==> src/rtl/nibble_bus_pkg.sv <==
// Shared constants for the 4-bit accumulator CPU memory bus: widths, bus field
// positions and the responder FSM state encoding.
package nibble_bus_pkg;
  localparam int ADDR_W   = 6;
  localparam int DATA_W   = 4;
  localparam int DEPTH    = 1 << ADDR_W;
  localparam int BUS_W    = 7;
  localparam int BUS_WCYC = 6;

  localparam logic [1:0] IDLE    = 2'd0;
  localparam logic [1:0] LOAD    = 2'd1;
  localparam logic [1:0] RELEASE = 2'd2;
endpackage

==> src/rtl/nibble_mem_responder_if.sv <==
// CPU-side memory bus between the accumulator CPU (master) and the memory responder (slave).
interface nibble_mem_responder_if;
  import nibble_bus_pkg::*;

  // No valid/ready: every cycle is a transfer. bus_in[BUS_WCYC]=0 is a read of
  // bus_in[ADDR_W-1:0] answered on bus_data in the same cycle; =1 is a store of bus_in[3:0].
  logic [BUS_W-1:0]  bus_in;
  logic [DATA_W-1:0] bus_data;

  modport master (output bus_in, input bus_data);
  modport slave  (input bus_in, output bus_data);
endinterface

==> src/rtl/nibble_ram.sv <==
// DEPTH x DW flop array with one asynchronous read port and one synchronous write port.
module nibble_ram #(
  parameter int AW = 6,
  parameter int DW = 4
) (
  input  logic          clk,
  input  logic          we,
  input  logic [AW-1:0] waddr,
  input  logic [DW-1:0] wdata,
  input  logic [AW-1:0] raddr,
  output logic [DW-1:0] rdata
);
  logic [DW-1:0] mem [2**AW];

  always_ff @(posedge clk) begin
    if (we) mem[waddr] <= wdata;
  end

  assign rdata = mem[raddr];
endmodule

==> src/rtl/nibble_mem_responder.sv <==
// Memory responder for the nibble CPU: combinational reads, history-addressed stores,
// and a host loader that holds the CPU in reset while streaming a program in.
module nibble_mem_responder
  import nibble_bus_pkg::*;
(
  input  logic               clk,
  input  logic               rst_p,
  nibble_mem_responder_if.slave bus,
  input  logic               ld_start,
  input  logic               ld_en,
  input  logic [DATA_W-1:0]  ld_data,
  input  logic               ld_done,
  output logic               cpu_hold,
  output logic               ld_wrap,
  output logic               wr_strobe,
  output logic [ADDR_W-1:0]  wr_addr,
  output logic [DATA_W-1:0]  wr_data,
  output logic [1:0]         state_dbg
);
  logic [1:0]               state, state_nxt;
  logic [ADDR_W-1:0]        ptr;
  logic [ADDR_W-DATA_W-1:0] hist1;
  logic [DATA_W-1:0]        hist0;

  logic                     idle, wcyc, rd_en, ld_wr, cpu_st;
  logic [ADDR_W-1:0]        st_addr, ram_waddr;
  logic [DATA_W-1:0]        ram_wdata, ram_rdata;

  assign idle    = (state == IDLE);
  assign wcyc    = bus.bus_in[BUS_WCYC];
  assign rd_en   = idle && !wcyc;
  // Only the low bits of the older nibble matter for the store address.
  assign st_addr = {hist1, hist0};

  // A load may begin with a write in the very cycle ld_start is seen; loader beats CPU.
  assign ld_wr   = !rst_p && ld_en && ((state == LOAD) || (idle && ld_start));
  assign cpu_st  = !rst_p && idle && wcyc && !cpu_hold && !ld_wr;

  assign ram_waddr = ld_wr ? (ld_start ? '0 : ptr) : st_addr;
  assign ram_wdata = ld_wr ? ld_data : bus.bus_in[DATA_W-1:0];

  nibble_ram #(.AW(ADDR_W), .DW(DATA_W)) u_ram (
    .clk   (clk),
    .we    (ld_wr || cpu_st),
    .waddr (ram_waddr),
    .wdata (ram_wdata),
    .raddr (bus.bus_in[ADDR_W-1:0]),
    .rdata (ram_rdata)
  );

  assign bus.bus_data = rd_en ? ram_rdata : '0;
  assign state_dbg    = state;

  always_comb begin
    state_nxt = state;
    case (state)
      IDLE:    if (ld_start) state_nxt = LOAD;
      LOAD:    if (!ld_start && ld_done) state_nxt = RELEASE;
      RELEASE: state_nxt = IDLE;
      default: state_nxt = IDLE;
    endcase
  end

  always_ff @(posedge clk) begin
    if (rst_p) begin
      state     <= IDLE;
      ptr       <= '0;
      hist1     <= '0;
      hist0     <= '0;
      cpu_hold  <= 1'b0;
      ld_wrap   <= 1'b0;
      wr_strobe <= 1'b0;
      wr_addr   <= '0;
      wr_data   <= '0;
    end else begin
      state    <= state_nxt;
      cpu_hold <= (state_nxt != IDLE);

      if (ld_start && (state != RELEASE)) begin
        ptr     <= {{(ADDR_W-1){1'b0}}, ld_en};
        ld_wrap <= 1'b0;
      end else if ((state == LOAD) && ld_en) begin
        ptr <= ptr + 1'b1;
        if (ptr == '1) ld_wrap <= 1'b1;
      end

      if (state == RELEASE) begin
        hist1 <= '0;
        hist0 <= '0;
      end else if (rd_en) begin
        hist1 <= hist0[ADDR_W-DATA_W-1:0];
        hist0 <= bus.bus_data;
      end

      wr_strobe <= cpu_st;
      if (cpu_st) begin
        wr_addr <= st_addr;
        wr_data <= bus.bus_in[DATA_W-1:0];
      end
    end
  end
endmodule
==> src/flat_wrapper.sv <==
// flat-port wrapper written by rule: the top's interface ports become plain ports
module nibble_mem_responder_flat import nibble_bus_pkg::*;
  (clk, rst_p, ld_start, ld_en, ld_data, ld_done, cpu_hold, ld_wrap, wr_strobe, wr_addr, wr_data, state_dbg, bus_bus_in, bus_bus_data);
  nibble_mem_responder_if bus_i ();
  input  logic clk;
  input  logic rst_p;
  input  logic ld_start;
  input  logic ld_en;
  input  logic [DATA_W-1:0] ld_data;
  input  logic ld_done;
  output logic cpu_hold;
  output logic ld_wrap;
  output logic wr_strobe;
  output logic [ADDR_W-1:0] wr_addr;
  output logic [DATA_W-1:0] wr_data;
  output logic [1:0] state_dbg;
  input wire logic [$bits(bus_i.bus_in)-1:0] bus_bus_in;
  output wire logic [$bits(bus_i.bus_data)-1:0] bus_bus_data;
  assign bus_i.bus_in = bus_bus_in;
  assign bus_bus_data = bus_i.bus_data;
  nibble_mem_responder u_core (.clk(clk), .rst_p(rst_p), .bus(bus_i), .ld_start(ld_start), .ld_en(ld_en), .ld_data(ld_data), .ld_done(ld_done), .cpu_hold(cpu_hold), .ld_wrap(ld_wrap), .wr_strobe(wr_strobe), .wr_addr(wr_addr), .wr_data(wr_data), .state_dbg(state_dbg));
endmodule
==> config.mk <==
export PLATFORM = ihp-sg13g2
export DESIGN_NAME = nibble_mem_responder_flat
export DESIGN_NICKNAME = d
export VERILOG_FILES = /design/src/rtl/nibble_bus_pkg.sv /design/src/rtl/nibble_mem_responder_if.sv /design/src/rtl/nibble_ram.sv /design/src/rtl/nibble_mem_responder.sv /design/src/flat_wrapper.sv
export SDC_FILE = /design/constraint.sdc
export NUM_CORES = 1
export LEC_CHECK = 0
export BUFFER_PORTS_ARGS = -buffer_cell sg13g2_buf_2
export CAP_MARGIN = 20
export CORE_MARGIN = 17
export CORE_UTILIZATION = 25
export CTS_BUF_LIST = sg13g2_buf_16
export DETAILED_ROUTE_END_ITERATION = 12
export HOLD_SLACK_MARGIN = 0.08
export PLACE_DENSITY_LB_ADDON = 0.08
export SLEW_MARGIN = 20
export SYNTH_ARGS = -nofsm -noshare
export SYNTH_HDL_FRONTEND = slang
export SYNTH_SLANG_ARGS = --single-unit
==> constraint.sdc <==
create_clock -name clk -period 2.2 [get_ports clk]
set_input_delay 0.33 -clock clk [delete_from_list [all_inputs] [get_ports clk]]
set_output_delay 0.33 -clock clk [all_outputs]
set_load 0.005 [all_outputs]
==> impl_metrics.env, run 1 <==
export IMPL_status="complete, no violations"
export IMPL_fin_skew_ns=0.00671
export IMPL_fillCellCount=6444
export IMPL_cts_sinks=283
export IMPL_dp_slack_ns=0.0944
export IMPL_wl_per_cell_um=38.1
export IMPL_hold_violations=0
export IMPL_ff_latch_area_mm2=0.0139
export IMPL_clock_latency_ns=0.28
export IMPL_reg2regPathDepth=8
export IMPL_reg2reg_to="u_core.u_ram.mem[32][2]$_DFFE_PP_"
export IMPL_drc=0
export IMPL_finalSetupViolations=0
export IMPL_avgSynthCellArea_um2=23.8
export IMPL_rsz0062_at_grt="no"
export IMPL_ys_types=36
export IMPL_routed_wl_metal3_mm=27.1
export IMPL_fp_dieArea_mm2=0.123
export IMPL_routabilityCongestion=0.446
export IMPL_finalNonFillerCells=1465
export IMPL_fin_crit_ns=2.07
export IMPL_row_count=83
export IMPL_grt_pass1_wl_mm=80.2
export IMPL_slew_headroom=0.853
export IMPL_layout_commonest_cell="mux2_1"
export IMPL_ys_ff_latch=283
export IMPL_wl_metal2_mm=28.0
export IMPL_clkTransAtPathRegs_ns=0.02
export IMPL_multi_input_area_mm2=0.0103
export IMPL_cts_made_buffers=45
export IMPL_root_buffer="buf_16"
export IMPL_rrSetupSlack_ns=0.37
export IMPL_antenna_found_initial=0
export IMPL_cp_end_kind="primary output"
export IMPL_critPathRequiredTime_ns=1.87
export IMPL_pin_count=35
export IMPL_num_antenna_cells=0
export IMPL_min_from="rst_p"
export IMPL_hold_buffers=0
export IMPL_area_delta_synth_final_pct=21.1
export IMPL_ir_drop_uv=3840
export IMPL_grt_ovfl_total=0
export IMPL_io_buffers=34
export IMPL_ctsLongestPathBuffers=3
export IMPL_hold_ws_ns=0.248
export IMPL_fin_crit_sh=0.941
export IMPL_critPathMaxFanout=8
export IMPL_p_leak_nw=4480
export IMPL_synthFlopType="dfrbpq_1"
export IMPL_synth_area_mm2=0.0252
export IMPL_grt_max_degree=9
export IMPL_firstDrtPassIters=6
export IMPL_drt_wl_total_mm=55.9
export IMPL_ant_nets=0
export IMPL_via_count=8621
export IMPL_synthCells=1056
export IMPL_cts_tree="built"
export IMPL_critPathLaunchType="input pin"
export IMPL_setup_tns_final_ns=0
export IMPL_drv_slew=0
export IMPL_crit_arrival_ns=1.74
export IMPL_whs_endpoint="u_core.wr_addr[4]$_SDFFE_PP0P_"
export IMPL_layout_common_cells="300 x mux2_1, 283 x dfrbpq_1, 283 x tiehi"
export IMPL_hold_path_class="in -> reg"
export IMPL_start_util=0.253
export IMPL_grt_pass1_vias=9563
export IMPL_drt_initial_drc_count=289
export IMPL_hold_depth=2
export IMPL_die_w_um=351
export IMPL_h_tree_depth=3
export IMPL_nNetsFinal=1478
export IMPL_fmax_ghz=0.483
export IMPL_r2r_start="u_core.state_dbg[1]$_SDFF_PP0_"
export IMPL_dpl_cell_count=1414
export IMPL_tightestPinTransition_ns=0.370
export IMPL_synth_seq_area_share=0.551
export IMPL_die_h_um=351
export IMPL_path_class="in -> out"
export IMPL_power_density_mw_per_mm2=443
export IMPL_drv_fanout=0
export IMPL_coreArea_mm2=0.0994
export IMPL_drive_gt1_frac=0.147
export IMPL_gr_usage_all_layers=0.0599
export IMPL_place_hpwl_mm=41.6
export IMPL_setup_ws_ns=0.129
export IMPL_tap_cell_count=0
export IMPL_via_per_inst=5.88
export IMPL_yosys_warnings=1
export IMPL_metal4_length_um=733
export IMPL_cap_violations=0
[synth_stat cells (3+ instances only)]
library cell	n	area share
mux2_1	300	0.22
buf_4	11	0.0063
buf_2	39	0.014
and2_1	17	0.0061
nor2_1	34	0.0098
nand4_1	3	0.0013
buf_1	42	0.012
nor3_1	17	0.0061
o21ai_1	29	0.010
nand3_1	5	0.0018
or3_1	3	0.0015
inv_1	12	0.0026
nor2b_1	24	0.0087
a22oi_1	9	0.0039
buf_8	3	0.0028
a221oi_1	5	0.0029
or4_1	3	0.0017
nand2_1	33	0.0095
dfrbpq_1	283	0.55
mux2_2	3	0.0024
nor4_1	4	0.0017
a21oi_1	30	0.011
xnor2_1	3	0.0017
nand2_2	47	0.020
nand2b_1	27	0.0097
mux4_1	48	0.073
nor2b_2	7	0.0035
[cell families (layout without fill, tap and decap cells)]
family | count (synthesis) | in the layout | synth area share
AOI/OAI and AO/OA | 73 | 73 | 0.0280
other | 1 | 283 | 0.000289
xor gates and xnor gates | 5 | 5 | 0.00289
buffers and inverters | 107 | 234 | 0.0379
DFF | 283 | 283 | 0.551
and+or+nand+nor | 236 | 236 | 0.0883
muxes | 351 | 351 | 0.291
[metal layers]
| metal | part of all wire | vias to the layer above | GRT usage |
|---|---|---|---|
| Metal4 | 0.013 | 4 | 0.000547 |
| Metal2 | 0.50 | 3948 | 0.137 |
| Metal3 | 0.49 | 100 | 0.105 |
| Metal5 | 0.00018 | - | 0 |
| Metal1 | - | 4569 | - |
[sequential cells by signal, summed over array words and instances, names as in the netlist]
| signal | flops |
|---|---|
| u_core.state_dbg | 2 |
| u_core.hist1 | 2 |
| u_core.cpu_hold | 1 |
| u_core.wr_strobe | 1 |
| u_core.ptr | 6 |
| u_core.wr_addr | 6 |
| u_core.wr_data | 4 |
| u_core.u_ram.mem | 256 |
| u_core.hist0 | 4 |
| u_core.ld_wrap | 1 |
[critical path, stage by stage]
cell and delay [ns]:
buf_2 0.10, buf_16 0.10, buf_8 0.09, buf_1 0.19, mux4_1 0.20, a21oi_1 0.08, a221oi_1 0.23, a22oi_1 0.12
buf_2 0.13, nor2_1 0.06, buf_2 0.09
[worst max path at each step]
stage	startpoint	to	slack [ns]	depth (start not counted)
after floorplan	bus_bus_in[2]	bus_bus_data[3]	0.46	9
after global placement	bus_bus_in[2]	bus_bus_data[1]	0.07	10
after detailed placement	bus_bus_in[2]	bus_bus_data[3]	0.09	12
after CTS	bus_bus_in[2]	bus_bus_data[3]	0.08	12
after global routing	bus_bus_in[2]	bus_bus_data[1]	0.005	11
final	bus_bus_in[2]	bus_bus_data[1]	0.13	11
[power breakdown]
group | switching (mW) | internal, mW
sequential | 0.122 | 7.45
combinational | 0.441 | 0.483
clock | 1.69 | 3.30
[layout make-up]
| cell class | count | share of cell area |
|---|---|---|
| Sequential cell | 283 | 0.455 |
| Multi-Input combinational cell | 665 | 0.340 |
| Clock buffer | 50 | 0.0745 |
| Tie cell | 283 | 0.0674 |
| Timing Repair Buffer | 172 | 0.0613 |
| Inverter | 12 | 0.00214 |
[what timing repair did]
action                                 in CTS  in global routing
setup buffers                               0                  1
endpoints found under the hold margin       0                  0
resized for setup                           0                  1
setup endpoints to repair                   0                  2
[metrics by stage]
stage	power (mW)	util	instance area, um^2
floorplan	8.23	-	27200
finish	13.5	0.306	30500
CTS	13.6	0.306	30400
detailed placement	8.57	0.283	28200
global placement	8.57	0.283	28200
global route	13.9	0.306	30500
Power figures use the tool's default switching activity.
==> run 2: changes to the inputs <==
--- a/config.mk
+++ b/config.mk
@@ -8,7 +8,7 @@
 export BUFFER_PORTS_ARGS = -buffer_cell sg13g2_buf_2
 export CAP_MARGIN = 20
 export CORE_MARGIN = 17
-export CORE_UTILIZATION = 25
+export CORE_UTILIZATION = 55
 export CTS_BUF_LIST = sg13g2_buf_16
 export DETAILED_ROUTE_END_ITERATION = 12
 export HOLD_SLACK_MARGIN = 0.08
==> constraint.sdc (replaced) <==
create_clock -name clk -period 2.2 [get_ports clk]
set_input_delay 0.33 -clock clk [delete_from_list [all_inputs] [get_ports clk]]
set_output_delay 0.33 -clock clk [all_outputs]
set_load 0.05 [all_outputs]
==> run 2 against run 1 <==
Net effect: register-to-register slack got worse by 0.07 ns; combinational power is 2% lower; cell area is 1.0% lower; fmax fell by 0.68%; first-iteration DRC count grew 70%; worst hold slack improved by 0.0099 ns; sequential power is essentially flat; clock power fell by 2%; global-route usage rose by 3.6 points; setup slack worse by 0.014 ns; sequential share of layout area is 0.47 points higher; core utilization increased by 36 points; critical path type unchanged; largest power group unchanged.
==> impl_metrics.env, run 2 (synthesis results as in run 1) <==
export IMPL_cts_sinks=283
export IMPL_startpoint="bus_bus_in[1]"
export IMPL_cts_repair_resized=0
export IMPL_via_per_inst=5.87
export IMPL_cts_made_buffers=45
export IMPL_drc=0
export IMPL_start_util=0.558
export IMPL_status="complete, no violations"
export IMPL_io_buffers=34
export IMPL_gr_usage_all_layers=0.0959
export IMPL_h_tree_depth=3
export IMPL_drt_initial_drc_count=490
export IMPL_power_density_mw_per_mm2=443
export IMPL_tap_cell_count=0
export IMPL_reg_top3="u_core.u_ram.mem (256), u_core.ptr (6), u_core.wr_addr (6)"
export IMPL_crit_arrival_ns=1.76
export IMPL_rrSetupSlack_ns=0.30
export IMPL_fin_crit_ns=2.09
export IMPL_dpl_cell_count=1404
export IMPL_finalSetupViolations=0
export IMPL_nNetsFinal=1470
export IMPL_reg2reg_to="u_core.u_ram.mem[26][3]$_DFFE_PP_"
export IMPL_die_w_um=248
export IMPL_fp_dieArea_mm2=0.0614
export IMPL_ctsLongestPathBuffers=3
export IMPL_metal4_length_um=630
export IMPL_fillCellCount=2006
export IMPL_clock_latency_ns=0.26
export IMPL_wl_per_cell_um=30.6
export IMPL_slew_headroom=0.833
export IMPL_fin_skew_ns=0.00795
export IMPL_area_delta_synth_final_pct=19.9
export IMPL_pin_count=35
export IMPL_setup_ws_ns=0.115
export IMPL_largest_reg_flops=256
export IMPL_layout_common_cells="300 x mux2_1, 283 x dfrbpq_1, 283 x tiehi"
export IMPL_fin_crit_sh=0.948
export IMPL_ant_nets=0
export IMPL_drt_wl_total_mm=44.6
export IMPL_routabilityCongestion=0.448
export IMPL_multi_input_area_mm2=0.0103
export IMPL_cts_tree="built"
export IMPL_cap_violations=0
export IMPL_ff_latch_area_mm2=0.0139
export IMPL_grt_ovfl_total=0
export IMPL_critPathLaunchType="input pin"
export IMPL_grt_pass1_vias=9258
export IMPL_fmax_ghz=0.480
export IMPL_dp_slack_ns=0.0263
export IMPL_critPathRequiredTime_ns=1.87
export IMPL_cp_end_kind="primary output"
export IMPL_clkTransAtPathRegs_ns=0.03
export IMPL_reg2regPathDepth=8
export IMPL_firstDrtPassIters=4
export IMPL_critPathMaxFanout=7
export IMPL_ir_drop_uv=7960
export IMPL_place_hpwl_mm=33.9
export IMPL_coreArea_mm2=0.0451
export IMPL_tightestPinTransition_ns=0.420
export IMPL_setup_tns_final_ns=0
export IMPL_antenna_found_initial=0
export IMPL_endpoint="bus_bus_data[2]"
export IMPL_hold_path_class="in -> reg"
export IMPL_routed_wl_metal3_mm=20.1
export IMPL_die_h_um=248
export IMPL_via_count=8555
export IMPL_grt_max_degree=9
export IMPL_hold_violations=0
export IMPL_drive_gt1_frac=0.133
export IMPL_layout_commonest_cell="mux2_1"
export IMPL_path_class="in -> out"
export IMPL_grt_pass1_wl_mm=67.8
export IMPL_root_buffer="buf_16"
export IMPL_p_leak_nw=1150
export IMPL_r2r_start="u_core.state_dbg[1]$_SDFF_PP0_"
export IMPL_drv_slew=0
export IMPL_finalNonFillerCells=1457
export IMPL_regMostFlops="u_core.u_ram.mem"
export IMPL_wl_metal2_mm=23.9
export IMPL_row_count=56
export IMPL_num_antenna_cells=0
export IMPL_drv_fanout=0
run 2: changes by cell type in the layout (fill, tap and decap cells not counted), sizes merged:
cell / before / now
buf: 222 / 214
run 2: stage by stage:
step           total power, mW   util  hold WS (ns)  instance area, um^2
3_3_place_gp              8.51  0.618         0.286                27900
5_1_grt                   13.7  0.668         0.229                30200
6_report                  13.4  0.668         0.258                30200
3_5_place_dp              8.53  0.618         0.288                27900
4_1_cts                   13.4  0.668         0.216                30100
2_1_floorplan             8.25      -         0.289                27200
run 2: layout make-up:
cell class	instances	area share
clock buffer	50	0.0752
sequential	283	0.460
inverter	12	0.00217
multi-input combinational	665	0.343
tie	283	0.0681
timing repair buffer	164	0.0521
run 2: routing by layer:
metal / GRT usage / share of wire / up-vias
Metal1: - / - / 4547
Metal2: 0.232 / 0.54 / 3901
Metal3: 0.158 / 0.45 / 105
Metal4: 0.00163 / 0.014 / 2
Metal5: 0 / 0.000045 / -
run 2: how the worst min path moves through the flow:
stage / start / to / cells past startpoint
4_1_cts: rst_p / u_core.wr_addr[5]$_SDFFE_PP0P_ / 2
3_3_place_gp: u_core.wr_addr[3]$_SDFFE_PP0P_ / u_core.wr_addr[3]$_SDFFE_PP0P_ / 2
3_5_place_dp: u_core.wr_addr[0]$_SDFFE_PP0P_ / u_core.wr_addr[0]$_SDFFE_PP0P_ / 2
5_1_grt: rst_p / u_core.wr_addr[5]$_SDFFE_PP0P_ / 2
2_1_floorplan: u_core.hist1[1]$_SDFFE_PP0P_ / u_core.wr_addr[5]$_SDFFE_PP0P_ / 2
6_report: rst_p / u_core.wr_addr[5]$_SDFFE_PP0P_ / 2
run 2: report_power, final:
group / internal [mW] / total, mW / switching [mW]
combinational: 0.463 / 0.906 / 0.443
sequential: 7.45 / 7.58 / 0.131
clock: 3.30 / 4.88 / 1.58
total: 11.2 / 13.4 / 2.15
run 2: worst max-delay path, cell delays in order:
cell	delay, ns
buf_2	0.12
buf_4	0.16
buf_1	0.21
mux4_1	0.28
nand2b_1	0.09
o21ai_1	0.07
a22oi_1	0.10
a22oi_1	0.08
buf_2	0.12
nor2_1	0.04
buf_2	0.14
run 2: what timing repair did:
| action | 4_1_cts | 5_1_grt |
|---|---|---|
| endpoints found under the setup margin | 0 | 2 |
| hold buffers | 0 | 0 |
| setup buffers | 0 | 3 |
==> run 3: changes to the inputs <==
--- a/config.mk
+++ b/config.mk
@@ -12,7 +12,8 @@
 export CTS_BUF_LIST = sg13g2_buf_16
 export DETAILED_ROUTE_END_ITERATION = 12
 export HOLD_SLACK_MARGIN = 0.08
-export PLACE_DENSITY_LB_ADDON = 0.08
+export PLACE_DENSITY = 0.78
+export SKIP_LAST_GASP = 1
 export SLEW_MARGIN = 20
 export SYNTH_ARGS = -nofsm -noshare
 export SYNTH_HDL_FRONTEND = slang
==> run 3 against run 2 <==
Net effect: flip-flop and latch count unchanged; first-iteration DRC count decreased by 11%; routed wire length is 1.4% higher; via count increased by 1.4%; sequential power is essentially flat; total power about the same; global-route usage increased by 0.12 points; die area did not move; core utilization shrank 0.12 points; cell count down 0.69%; highest routed layer unchanged.
==> impl_metrics.env, run 3 (synthesis results as in run 1) <==
export IMPL_via_per_inst=5.99
export IMPL_hold_ws_ns=0.257
export IMPL_tightestPinTransition_ns=0.407
export IMPL_drive_gt1_frac=0.137
export IMPL_area_delta_synth_final_pct=19.6
export IMPL_fin_crit_ns=2.12
export IMPL_drc=0
export IMPL_via_count=8674
export IMPL_coreArea_mm2=0.0451
export IMPL_num_antenna_cells=0
export IMPL_wl_per_cell_um=31.2
export IMPL_cts_made_buffers=45
export IMPL_row_count=56
export IMPL_nNetsFinal=1460
export IMPL_hold_depth=2
export IMPL_status="complete, no violations"
export IMPL_slew_headroom=0.838
export IMPL_drt_initial_drc_count=435
export IMPL_layout_commonest_cell="mux2_1"
export IMPL_critPathRequiredTime_ns=1.87
export IMPL_power_density_mw_per_mm2=444
export IMPL_fin_skew_ns=0.00598
export IMPL_antenna_found_initial=0
export IMPL_rsz0062_at_grt="no"
export IMPL_path_class="in -> out"
export IMPL_ant_nets=0
export IMPL_die_w_um=248
export IMPL_post_route_util=0.667
export IMPL_start_util=0.558
export IMPL_ff_latch_area_mm2=0.0139
export IMPL_fillCellCount=1963
export IMPL_firstDrtPassIters=4
export IMPL_cts_tree="built"
export IMPL_postCtsSetupBuffers=0
export IMPL_io_buffers=34
export IMPL_regMostFlops="u_core.u_ram.mem"
export IMPL_hold_path_class="in -> reg"
export IMPL_finalNonFillerCells=1447
export IMPL_root_buffer="buf_16"
export IMPL_tap_cell_count=0
export IMPL_gr_usage_all_layers=0.0971
export IMPL_hold_violations=0
export IMPL_reg_top3="u_core.u_ram.mem (256), u_core.ptr (6), u_core.wr_addr (6)"
export IMPL_layout_common_cells="300 x mux2_1, 283 x dfrbpq_1, 283 x tiehi"
export IMPL_power_mw=13.4
export IMPL_drt_wl_total_mm=45.2
export IMPL_drv_fanout=0
export IMPL_fin_crit_sh=0.962
export IMPL_routabilityCongestion=0.450
export IMPL_pin_count=35
export IMPL_grt_ovfl_total=0
export IMPL_crit_arrival_ns=1.79
export IMPL_multi_input_area_mm2=0.0103
export IMPL_clkTransAtPathRegs_ns=0.02
export IMPL_cap_violations=0
export IMPL_finalSetupViolations=0
export IMPL_cts_repair_resized=0
export IMPL_grt_pass1_vias=9490
export IMPL_grt_pass1_wl_mm=68.8
export IMPL_ir_drop_uv=10300
export IMPL_hold_buffers=0
export IMPL_setup_tns_final_ns=0
export IMPL_cts_sinks=283
export IMPL_fmax_ghz=0.473
export IMPL_dpl_cell_count=1397
export IMPL_critPathMaxFanout=8
export IMPL_cp_end_kind="primary output"
export IMPL_reg2regPathDepth=8
export IMPL_clock_latency_ns=0.26
export IMPL_grt_max_degree=9
export IMPL_critPathLaunchType="input pin"
export IMPL_h_tree_depth=3
export IMPL_largest_reg_flops=256
export IMPL_place_hpwl_mm=33.7
export IMPL_die_h_um=248
export IMPL_p_leak_nw=1160
export IMPL_drv_slew=0
export IMPL_ctsLongestPathBuffers=3
export IMPL_fp_dieArea_mm2=0.0614
==> run 3: cell count changes in the layout (fill, tap and decap cells not counted), sizes merged <==
| cell | before | now |
|---|---|---|
| buf | 214 | 204 |
==> run 3: path summary, 6_finish.rpt <==
check / startpoint / endpoint / slack [ns]
worst max-delay path: bus_bus_in[1] / bus_bus_data[0] / 0.08
worst min-delay path: rst_p / u_core.wr_addr[4]$_SDFFE_PP0P_ / 0.26
worst max register to register: u_core.state_dbg[1]$_SDFF_PP0_ / u_core.u_ram.mem[6][3]$_DFFE_PP_ / 0.21
worst min register to register: u_core.wr_data[0]$_SDFFE_PP0P_ / u_core.wr_data[0]$_SDFFE_PP0P_ / 0.29
==> run 3: worst max-delay path: stages <==
cell and delay (ns):
buf_2 0.12, buf_2 0.20, buf_1 0.23, mux4_1 0.14, o21ai_1 0.09, a221oi_1 0.23, a22oi_1 0.18, nor2_1 0.11
buf_2 0.17
==> run 3: area by class of cell <==
| cell class | count | area share |
|---|---|---|
| tie cells | 283 | 0.0682 |
| repair buffers | 154 | 0.0503 |
| inverters | 12 | 0.00217 |
| clock buffers | 50 | 0.0754 |
| flip-flops and latches | 283 | 0.461 |
| multi-input cells | 665 | 0.343 |
==> run 3: routing by layer <==
metal,vias to the layer above,global-route usage,wire (um)
Metal5,-,0,29
Metal4,3,0.00198,1290
Metal3,154,0.159,20200
Metal2,3990,0.235,23600
Metal1,4527,-,-
==> run 3: through the flow <==
stage / area, um^2 / setup WS, ns
final: 30100 / 0.0840
after global placement: 27800 / 0.0992
after detailed placement: 27800 / 0.0874
after global routing: 30100 / 0.00651
after CTS: 30100 / 0.0981
after floorplan: 27200 / 0.209
==> run 3: report_power, final <==
| group | switching, mW | internal, mW |
|---|---|---|
| clock network | 1.56 | 3.30 |
| registers | 0.130 | 7.45 |
| logic | 0.450 | 0.462 |
| total | 2.15 | 11.2 |
